### config.mk
export PLATFORM = asap7
export DESIGN_NAME = regread_issue
export DESIGN_NICKNAME = d
export VERILOG_FILES = /design/src/rtl/regread_issue_pkg.sv /design/src/rtl/regread_scoreboard.sv /design/src/rtl/regread_issue.sv
export SDC_FILE = /design/constraint.sdc
export NUM_CORES = 1
export LEC_CHECK = 0
export BUFFER_PORTS_ARGS = -buffer_cell BUFx2_ASAP7_75t_R
export CAP_MARGIN = 20
export CORE_ASPECT_RATIO = 1.4
export CORE_UTILIZATION = 55
export CORNER = TC
export CTS_BUF_LIST = BUFx16f_ASAP7_75t_R
export DETAILED_ROUTE_END_ITERATION = 8
export GPL_ROUTABILITY_DRIVEN = 1
export HOLD_SLACK_MARGIN = 2.0
export PLACE_DENSITY = 0.83
export SKIP_CTS_REPAIR_TIMING = 1
export SLEW_MARGIN = 20
export SYNTH_ARGS = -nofsm -noshare
export SYNTH_HDL_FRONTEND = slang
export SYNTH_SLANG_ARGS = --single-unit
### constraint.sdc
# times in ps, capacitances in fF
create_clock -name clk -period 960 [get_ports clk]
set_input_delay 96 -clock clk [delete_from_list [all_inputs] [get_ports clk]]
set_output_delay 96 -clock clk [all_outputs]
set_load 2 [all_outputs]
### src/rtl/regread_issue_pkg.sv
// Shared constants for the register-read / issue stage.
// Op field width and the hard-wired zero register index.
package regread_issue_pkg;

  localparam int OP_WIDTH = 6;
  localparam int REG_ZERO = 0;

endpackage

### src/rtl/regread_scoreboard.sv
// Per-register pending-write scoreboard for the issue stage.
// Ports: clr (write-back), kill (flushed op), set (issue), 3 lookups.
module regread_scoreboard
  import regread_issue_pkg::*;
#(
  parameter int ADDR_SIZE = 5
) (
  input  logic                 clk,
  input  logic                 rst_n,
  input  logic                 clr_en,
  input  logic [ADDR_SIZE-1:0] clr_addr,
  input  logic                 kill_en,
  input  logic [ADDR_SIZE-1:0] kill_addr,
  input  logic                 set_en,
  input  logic [ADDR_SIZE-1:0] set_addr,
  input  logic [ADDR_SIZE-1:0] rs1,
  input  logic [ADDR_SIZE-1:0] rs2,
  input  logic [ADDR_SIZE-1:0] rd,
  output logic                 rs1_pend,
  output logic                 rs2_pend,
  output logic                 rd_pend
);

  localparam int NREG = 2 ** ADDR_SIZE;

  logic [NREG-1:0] pend;
  logic [NREG-1:0] pend_nxt;

  // Clears first, then set, so a same-cycle set wins.
  always_comb begin
    pend_nxt = pend;
    if (clr_en) pend_nxt[clr_addr] = 1'b0;
    if (kill_en) pend_nxt[kill_addr] = 1'b0;
    if (set_en) pend_nxt[set_addr] = 1'b1;
    pend_nxt[REG_ZERO] = 1'b0;
  end

  always_ff @(posedge clk or negedge rst_n) begin
    if (!rst_n) pend <= '0;
    else        pend <= pend_nxt;
  end

  assign rs1_pend = pend[rs1];
  assign rs2_pend = pend[rs2];
  assign rd_pend  = pend[rd];

endmodule

### src/rtl/regread_issue.sv
// Register-read / issue stage: hazard check, operand read, out reg.
// Ports: decode side in_*, regfile raddr/rdata, wb_*, flush, exec out_*.
module regread_issue
  import regread_issue_pkg::*;
#(
  parameter int ADDR_SIZE = 5,
  parameter int WORD_SIZE = 32,
  parameter int OP_WIDTH  = regread_issue_pkg::OP_WIDTH
) (
  input  logic                 clk,
  input  logic                 rst_n,
  input  logic                 in_valid,
  output logic                 in_ready,
  input  logic [ADDR_SIZE-1:0] in_rs1,
  input  logic [ADDR_SIZE-1:0] in_rs2,
  input  logic [ADDR_SIZE-1:0] in_rd,
  input  logic                 in_rd_we,
  input  logic [OP_WIDTH-1:0]  in_op,
  input  logic [WORD_SIZE-1:0] in_imm,
  output logic [ADDR_SIZE-1:0] raddr1,
  output logic [ADDR_SIZE-1:0] raddr2,
  input  logic [WORD_SIZE-1:0] rdata1,
  input  logic [WORD_SIZE-1:0] rdata2,
  input  logic                 wb_en,
  input  logic [ADDR_SIZE-1:0] wb_addr,
  input  logic                 flush,
  output logic                 out_valid,
  input  logic                 out_ready,
  output logic [OP_WIDTH-1:0]  out_op,
  output logic [ADDR_SIZE-1:0] out_rd,
  output logic                 out_rd_we,
  output logic [WORD_SIZE-1:0] out_a,
  output logic [WORD_SIZE-1:0] out_b,
  output logic [WORD_SIZE-1:0] out_imm
);

  localparam logic [ADDR_SIZE-1:0] X0 = ADDR_SIZE'(REG_ZERO);

  logic rs1_pend, rs2_pend, rd_pend;
  logic rs1_ok, rs2_ok, rd_ok;
  logic slot_free, issue, hs, kill, set_en;

  assign raddr1 = in_rs1;
  assign raddr2 = in_rs2;

  // Regfile writes at negedge, so a same-cycle write-back is readable.
  assign rs1_ok = (in_rs1 == X0) | ~rs1_pend
                | (wb_en & (wb_addr == in_rs1));
  assign rs2_ok = (in_rs2 == X0) | ~rs2_pend
                | (wb_en & (wb_addr == in_rs2));
  assign rd_ok  = ~in_rd_we | (in_rd == X0) | ~rd_pend;

  assign slot_free = ~out_valid | out_ready;
  assign in_ready  = slot_free & rs1_ok & rs2_ok & rd_ok & ~flush;
  assign issue     = in_valid & in_ready;
  assign hs        = out_valid & out_ready;
  assign set_en    = issue & in_rd_we & (in_rd != X0);

  // A flushed op that execute did not take will never write back.
  assign kill = flush & out_valid & out_rd_we & ~hs;

  regread_scoreboard #(
    .ADDR_SIZE(ADDR_SIZE)
  ) u_sb (
    .clk      (clk),
    .rst_n    (rst_n),
    .clr_en   (wb_en),
    .clr_addr (wb_addr),
    .kill_en  (kill),
    .kill_addr(out_rd),
    .set_en   (set_en),
    .set_addr (in_rd),
    .rs1      (in_rs1),
    .rs2      (in_rs2),
    .rd       (in_rd),
    .rs1_pend (rs1_pend),
    .rs2_pend (rs2_pend),
    .rd_pend  (rd_pend)
  );

  always_ff @(posedge clk or negedge rst_n) begin
    if (!rst_n) begin
      out_valid <= 1'b0;
      out_op    <= '0;
      out_rd    <= '0;
      out_rd_we <= 1'b0;
      out_a     <= '0;
      out_b     <= '0;
      out_imm   <= '0;
    end else if (issue) begin
      out_valid <= 1'b1;
      out_op    <= in_op;
      out_rd    <= in_rd;
      out_rd_we <= in_rd_we;
      out_a     <= (in_rs1 == X0) ? '0 : rdata1;
      out_b     <= (in_rs2 == X0) ? '0 : rdata2;
      out_imm   <= in_imm;
    end else if (flush | out_ready) begin
      out_valid <= 1'b0;
    end
  end

endmodule

== Word-level counts from Yosys, hierarchy flattened ==
Index checks and enable logic that the tools add are counted.

* Register bits: 140
* Output and inout port bits: 120
* Logic and storage cells: 78

* $lt $le $gt $ge: 8
* Eq/ne operators: 2
* Muxes and demuxes: 19
* Bitwise operators: 33
* Reduce and logical (&&, ||, !) cells: 8

{| class="wikitable"
|+ Operator list
! cell !! number
|-
| 32-bit 2-to-1 mux || 5
|-
| 32-bit bitwise AND || 2
|-
| 32-bit NOT || 2
|-
| 32-bit bitwise OR || 1
|-
| 5-bit by 6-bit < comparator with 1-bit output (second input constant) || 5
|-
| 1-bit binary-select mux with 5-bit select || 3
|-
| 1-bit demux with 5-bit select || 3
|-
| 5-bit by 1-bit greater-or-equal comparator with 1-bit output (second input constant) || 3
|-
| 5-bit zero test || 3
|-
| 1-bit bitwise AND || 13
|-
| 5-bit equality test || 2
|-
| 1-bit 2-to-1 mux || 8
|-
| 1-bit bitwise OR || 8
|-
| 1-bit NOT || 7
|-
| 5-bit nonzero test || 1
|-
| 1-bit logical AND || 3
|-
| 2-bit nonzero test || 1
|}

== Logic depth before layout (Yosys ltp) ==
Gate-level depths: netlist (run 1).

* Depth in word-level cells: 13
* Depth in mapped cells: 12
* Depth with buffers taken out: 8

== Modules after synthesis ==
A second synthesis (run 1) with hierarchy kept.

* Cell total of the unflattened synthesis: 869
* Area, all modules: 116.071 µm²

{| class="wikitable"
|+ Modules (own cells, without submodules)
! module !! instances !! cells an instance !! area an instance (µm²) !! sequential area each (µm²)
|-
| regread_issue || 1 || 518 || 74.300 || 41.320
|-
| regread_scoreboard || 1 || 351 || 41.772 || 11.751
|}

== Worst setup path after synthesis (run 1) ==
No wires, ideal clock.

* Kind: input to output
* From: input in_rs1[0]
* To: output in_ready
* Arrival: 406.9 ps
* Data required time: 864.0 ps
* Setup slack: 457.1 ps
* Stages on the path: 10
* Cells stage by stage: BUFx6f XOR2x2 OR4x1 OR3x1 OA211x2 OA211x2 OR4x2 BUFx6f BUFx2 NOR2x1

* Cells in the longest elaborated chain, start to end: 9
* Elaborated cells on any way between the ends: 12
* Classes of those cells: 1 x eq/ne; 2 x mux; 8 x bitwise; 1 x reduce/logical

{| class="wikitable"
|+ Ends and longest elaborated chain
! item !! line !! text
|-
| from (decl) || regread_issue.sv:14 || <nowiki>input logic [ADDR_SIZE-1:0] in_rs1,</nowiki>
|-
| 1-bit binary-select mux with 5-bit select || regread_scoreboard.sv:43 || <nowiki>assign rs1_pend = pend[rs1];</nowiki>
|-
| 1-bit 2-to-1 mux (implied by the code) || regread_scoreboard.sv:43 ||
|-
| 1-bit NOT || regread_issue.sv:47 || <nowiki>assign rs1_ok = (in_rs1 == X0) | ~rs1_pend</nowiki>
|-
| 1-bit bitwise OR || regread_issue.sv:47 ||
|-
| 1-bit bitwise OR (*) || regread_issue.sv:48 || <nowiki>| (wb_en & (wb_addr == in_rs1));</nowiki>
|-
| 1-bit bitwise AND (*) (4 in a row) || regread_issue.sv:54 || <nowiki>assign in_ready = slot_free & rs1_ok & rs2_ok & rd_ok & ~flush;</nowiki>
|-
| to (decl) || regread_issue.sv:13 || <nowiki>output logic in_ready,</nowiki>
|}

Mark *: on every way between the ends. The rest lies on a longest branch, timed or not. The select of a mux whose other input is x is not followed.

== Final worst setup path (run 1) ==
* From: input in_rs1[1]
* To: output in_ready

Same word-level chain as after synthesis.

==> flow_metrics.tcl, run 1 <==
set metrics [dict create \
    status "completed" \
    critPathRequiredTime_ps 864 \
    finalPower_uw 894 \
    cts_sinks 140 \
    synth_area_um2 121 \
    synth-seq-cells 140 \
    cts-buffers-inserted 17 \
    synth-xor-area-share 0.00665 \
    ir_drop_mv 1.82 \
    rsz0062_at_grt "false" \
    vias 10175 \
    fmax_mhz 1590 \
    routedLengthm2_um 918 \
    cts-root-buf "BUFx16f" \
    maxSlewHeadroom 0.216 \
    seqPwrFrac 0.364 \
    crit_path_start_kind "primary input" \
    drc 0 \
    drt-initial-drc-count 349 \
    clockBufferDepth 2 \
    synthFlopType "DFFASRHQNx1" \
    hp-class "primary input to asynchronous set/reset pin" \
    first_global_vias 9128 \
    synth_top_area_frac 0.440 \
    vias_per_cell 7.30 \
    drt-wirelength-per-cell_um 2.31 \
    track_usage 0.136 \
    end_kind "primary output" \
    core_um2 216 \
    ys_types 31 \
    num_rows 64 \
    synthArstFlopShare 1.00 \
    grt_max_degree 90 \
    power_density_nw_per_um2 5930 \
    crit_type "primary input to primary output" \
    synth_comb_area_leader "compound AO/OA/AOI/OAI gates" \
    start_util 0.559 \
    max_cap_viol_count 0 \
    ant_nets 0 \
    instances_no_fill 1394 \
    power_switching_share 0.340 \
    p_leak_nw 103 \
    dpl-instance-area_um2 143 \
    drt-pass1-iter-count 4 \
    pwr-share-comb 0.400 \
    n_antenna_cell 0 \
    synthTopCellsByArea "DFFASRHQNx1 44%, OA21x2 9.9%, OR3x1 9.3%" \
    clkLatencyLatePin_ps 61 \
    io_pins 249 \
    dr_wl_m4_um 511 \
    layout-drive-gt1-share 0.417 \
    grt_pass1_wl_um 4880 \
    dr_wl_m3_um 1580 \
    die_width_um 14.5 \
    cts.clk_slew.worst_paths_ps 11 \
    clockPowerShare 0.236 \
    timing.final.crit_share 0.656 \
    hold_viol_final 0 \
    routabilityCongestion 0.591 \
    place_inst 1360 \
    layout_min_cycle_time_ps 629 \
    critPathMaxFanout 61 \
    p_int_uw 590 \
    die_area_um2 283 \
    synth_warnings 1 \
    synth-compound-area-share 0.228 \
    synth-adder-area-share 0 \
    slew_violations 0 \
    grt-ovfl-total 0 \
    cts_tree "built" \
    port_buffers 248 \
    dp_hpwl_um 2330 \
    final_area_um2 151 \
    htree_levels 4 \
    syn_inst 915 \
    setup_viol 0 \
    fin_nets 1382 \
    yosysTopAreaCell "DFFASRHQNx1" \
    seq_area_frac_synth 0.440 \
    syn_area_per_cell_um2 0.132 \
    area_growth_pct 25.1 \
    worst_slew_pin_slew_ps 251 \
    worstPathArrival_ps 533 \
    fill_cells 1160 \
    die_h_um 19.5 \
    synth-simple-area-share 0.221 \
    skew_ps 6.67 \
    p_switching_uw 304 \
    wl_um 3230 \
    finalSetupTns_ps 0 \
]
==> final timing paths <==
| path | start | to | slack, ps | cells after the start |
|---|---|---|---|---|
| setup / recovery | in_rs1[1] | in_ready | 331 | 9 |
| hold reg to reg | out_imm[21] | out_imm[21] | 72 | 2 |
| min in group clk | flush | out_valid | 69 | 3 |
| hold / removal | rst_n | out_op[5] | 32 | 1 |
| setup reg to reg | u_sb.pend[15] | u_sb.pend[18] | 395 | 9 |
| max in group asynchronous | rst_n | out_imm[4] | 779 | 3 |
==> logic make-up (layout without fill, tap and decap cells) <==
group | Yosys count | after routing
flops | 140 | 140
simple gates | 300 | 300
buf+inv | 229 | 441
xor+xnor | 5 | 5
compound gates | 240 | 240
other cells | 1 | 140
==> cell type report <==
| type | count | area [µm²] | area share |
|---|---|---|---|
| Tap cell | 128 | 3.73 | 0.0247 |
| Clock inverter | 15 | 1.43 | 0.00947 |
| Sequential cell | 140 | 53.1 | 0.352 |
| Timing Repair Buffer | 255 | 19.4 | 0.129 |
| Tie cell | 140 | 6.12 | 0.0406 |
| Inverter | 154 | 6.75 | 0.0447 |
| Clock buffer | 17 | 5.45 | 0.0361 |
| Multi-Input combinational cell | 545 | 54.9 | 0.364 |
==> cell usage after synthesis (2+ instances only) <==
library cell	count
OR4x1	5
INVx1	153
BUFx2	61
AOI22x1	2
AND2x2	71
OR2x2	2
OA31x2	2
OA21x2	117
AO21x1	9
OAI22x1	2
AO22x1	3
DFFASRHQNx1	140
OR5x1	6
BUFx6f	3
AND4x1	2
BUFx3	11
AO221x1	31
OR3x1	128
OAI21x1	32
NAND2x1	41
NOR2x1	8
XOR2x2	5
OA211x2	39
AND3x1	35
==> flip-flops by register name (all words and copies together) (netlist names) <==
name	cells
out_valid	1
out_b	32
out_a	32
u_sb.pend	31
out_rd	5
out_imm	32
out_rd_we	1
out_op	6
==> worst max-delay path: stages <==
cell	delay [ps]
BUFx2	46
INVx1	28
OA211x2	45
OR4x1	36
OA211x2	35
OA211x2	38
OR4x2	115
NOR2x1	28
BUFx2	29
==> power by group through the flow <==
stage / Sequential, mW / Combinational [mW] / Clock (mW)
after global placement: 0.327 / 0.351 / 0
final: 0.326 / 0.357 / 0.211
after global routing: 0.329 / 0.373 / 0.218
after CTS: 0.326 / 0.356 / 0.212
after detailed placement: 0.329 / 0.353 / 0
after floorplan: 0.320 / 0.240 / 0
==> cells in the final DEF, fill, tap and decap left out, drive strengths merged <==
master / n
OR2: 2
AND2: 71
OA31: 2
OR4: 6
OA211: 39
AO31: 1
AND3: 35
OAI22: 2
CKINVDC: 1
AO221: 31
BUF: 272
OAI21: 32
AOI22: 2
AO21: 9
AND4: 2
XOR2: 5
NAND2: 41
INV: 168
OR3: 128
OA21: 117
TIEHI: 140
AO22: 3
AOI21: 1
AO222: 1
DFFASRHQN: 140
NOR2: 9
OR5: 6
==> per-stage QoR <==
stage	utilization	hold WS (ps)	setup WS, ps
2_1_floorplan	-	70.1	457
3_3_place_gp	0.664	71.6	308
3_5_place_dp	0.664	71.7	304
4_1_cts	0.696	68.3	349
5_1_grt	0.700	28.7	324
6_report	0.700	32.4	331
==> routing by layer <==
| layer | track usage | share of wire |
|---|---|---|
| M7 | 0 | 0 |
| M6 | 0 | 0 |
| M5 | 0.0534 | 0.067 |
| M4 | 0.0418 | 0.16 |
| M3 | 0.281 | 0.49 |
| M2 | 0.291 | 0.28 |
Note: power is estimated with default switching activity, not from simulation.
==> run 2, diff against run 1 <==
Settings changed: CORE_UTILIZATION 55 to 49, PLACE_DENSITY 0.83 to 0.79.
Clock period 960 ps to 570 ps, I/O delays scaled along.
==> run 2 against run 1 <==
Sequential share of layout area increased by 0.14 points. First-iteration DRC count increased by 13%. Global-route usage decreased by 1.6 points. Combinational power increased by 67%. Critical path type is now flip-flop to primary output. Largest cell class unchanged.
==> flow_metrics.tcl, run 2 (synthesis gave the netlist of run 1 again) <==
set metrics [dict create \
    hp-class "primary input to asynchronous set/reset pin" \
    max_cap_viol_count 0 \
    m3_usage 0.250 \
    start_util 0.496 \
    cts.clk_slew.worst_paths_ps 12 \
    io_pins 249 \
    die_width_um 15.3 \
    crit_type "flip-flop to primary output" \
    fin_util 0.619 \
    maxSlewHeadroom 0.271 \
    p_leak_nw 102 \
    setup_viol 0 \
    first_global_vias 8982 \
    power_density_nw_per_um2 9920 \
    finalPower_mw 1.49 \
    m2_usage 0.253 \
    top_regs "out_a (32), out_b (32), out_imm (32)" \
    final_common_cell "BUFx2" \
    p_switching_uw 500 \
    n_antenna_cell 0 \
    drt-pass1-iter-count 4 \
    worstPathArrival_ps 494 \
    grt_pass1_wl_um 4760 \
    place_inst 1370 \
    fin_nets 1382 \
    clockBufferDepth 2 \
    critPathRequiredTime_ps 513 \
    dp_worst_setup_slack_ps 57.8 \
    clockPowerShare 0.232 \
    cpPeakStageDelay_ps 76 \
    crit_path_start_kind "flip-flop" \
    layout_min_cycle_time_ps 551 \
    vias 9798 \
    die_area_um2 314 \
    rsz0062_at_grt "false" \
    track_usage 0.120 \
    worst_slew_pin_slew_ps 233 \
    layout-drive-gt1-share 0.416 \
    crit_slowest_cell "DFFASRHQNx1" \
    cts-root-buf "BUFx16f" \
    routabilityCongestion 0.582 \
    pwr-share-comb 0.401 \
    drc 0 \
    num_rows 68 \
    instances_no_fill 1401 \
    drt-wirelength-per-cell_um 2.23 \
    htree_levels 4 \
    finalSetupTns_ps 0 \
    cts-buffers-inserted 17 \
    cts_sinks 140 \
    wl_um 3120 \
    end_kind "primary output" \
    timing.final.crit_share 0.966 \
    worst_slack_ps 19.5 \
    worst_hold_slack_ps 18.1 \
    final_cell_mix "247 x BUFx2, 154 x INVx1, 140 x DFFASRHQNx1, 140 x TIEHIx1, 128 x OR3x1" \
    dpl-instance-area_um2 144 \
    grt-ovfl-total 0 \
    grt_max_degree 110 \
    critPathMaxFanout 74 \
    skew_ps 7.03 \
    cts_tree "built" \
    cp_common_cell "OA211x2" \
    core_um2 243 \
    ir_drop_mv 3.31 \
    hold_viol_final 0 \
    ant_nets 0 \
    vias_per_cell 6.99 \
    dp_hpwl_um 2300 \
    seqPwrFrac 0.367 \
    clkLatencyLatePin_ps 61 \
    area_growth_pct 24.6 \
    p_int_uw 991 \
    port_buffers 248 \
    die_h_um 20.6 \
    final_area_um2 150 \
    path_cells "NAND2x1 > OA211x2 > OR4x1 > OA211x2 > OA211x2 > OR4x2 > BUFx6f > NOR2x1 > BUFx2" \
    m4_usage 0.0359 \
    top_usage_layer "M2" \
    slew_violations 0 \
    drt-initial-drc-count 396 \
    power_switching_share 0.336 \
    fmax_mhz 1820 \
    status "completed" \
]
run 2: worst max-delay path: cells and delay by family (launching register included):
| family | cells | cell delay [ps] |
|---|---|---|
| and+or+nand+nor | 4 | 136 |
| AOI/OAI and AO/OA | 3 | 112 |
| buffers and inverters | 2 | 64 |
| DFF | 1 | 76 |
run 2: worst paths after layout:
path | from | slack (ps) | depth (start not counted) | endpoint
max in group asynchronous | rst_n | 390 | 2 | out_imm[1]
min in group clk | flush | 28 | 3 | out_valid
max reg2reg | u_sb.pend[31] | 105 | 9 | out_a[24]
max | u_sb.pend[31] | 19 | 9 | in_ready
min | rst_n | 18 | 1 | out_imm[10]
min reg2reg | out_b[21] | 72 | 2 | out_b[21]
run 2: power by group through the flow:
| stage | Combinational [mW] | Sequential, mW | Clock (mW) |
|---|---|---|---|
| finish | 0.597 | 0.547 | 0.346 |
| global placement | 0.594 | 0.551 | 0 |
| detailed placement | 0.596 | 0.552 | 0 |
| CTS | 0.601 | 0.547 | 0.348 |
| floorplan | 0.405 | 0.540 | 0 |
| global route | 0.626 | 0.554 | 0.358 |
run 2: final cells by class:
class                           instances  area (µm²)
Clock buffer                           17        5.45
Clock inverter                         14        1.02
Fill cell                            1361        92.6
Inverter                              154        6.75
Multi-Input combinational cell        545        54.9
Sequential cell                       140        53.1
Tap cell                              136        3.97
Tie cell                              140        6.12
Timing Repair Buffer                  255        19.0
run 2: metal layers:
layer	share of wire	wire length, µm	vias up
M1	-	-	3612
M2	0.30	933	5202
M3	0.51	1590	797
M4	0.13	400	187
M5	0.062	192	0
M6	0	0	0
M7	0	0	-
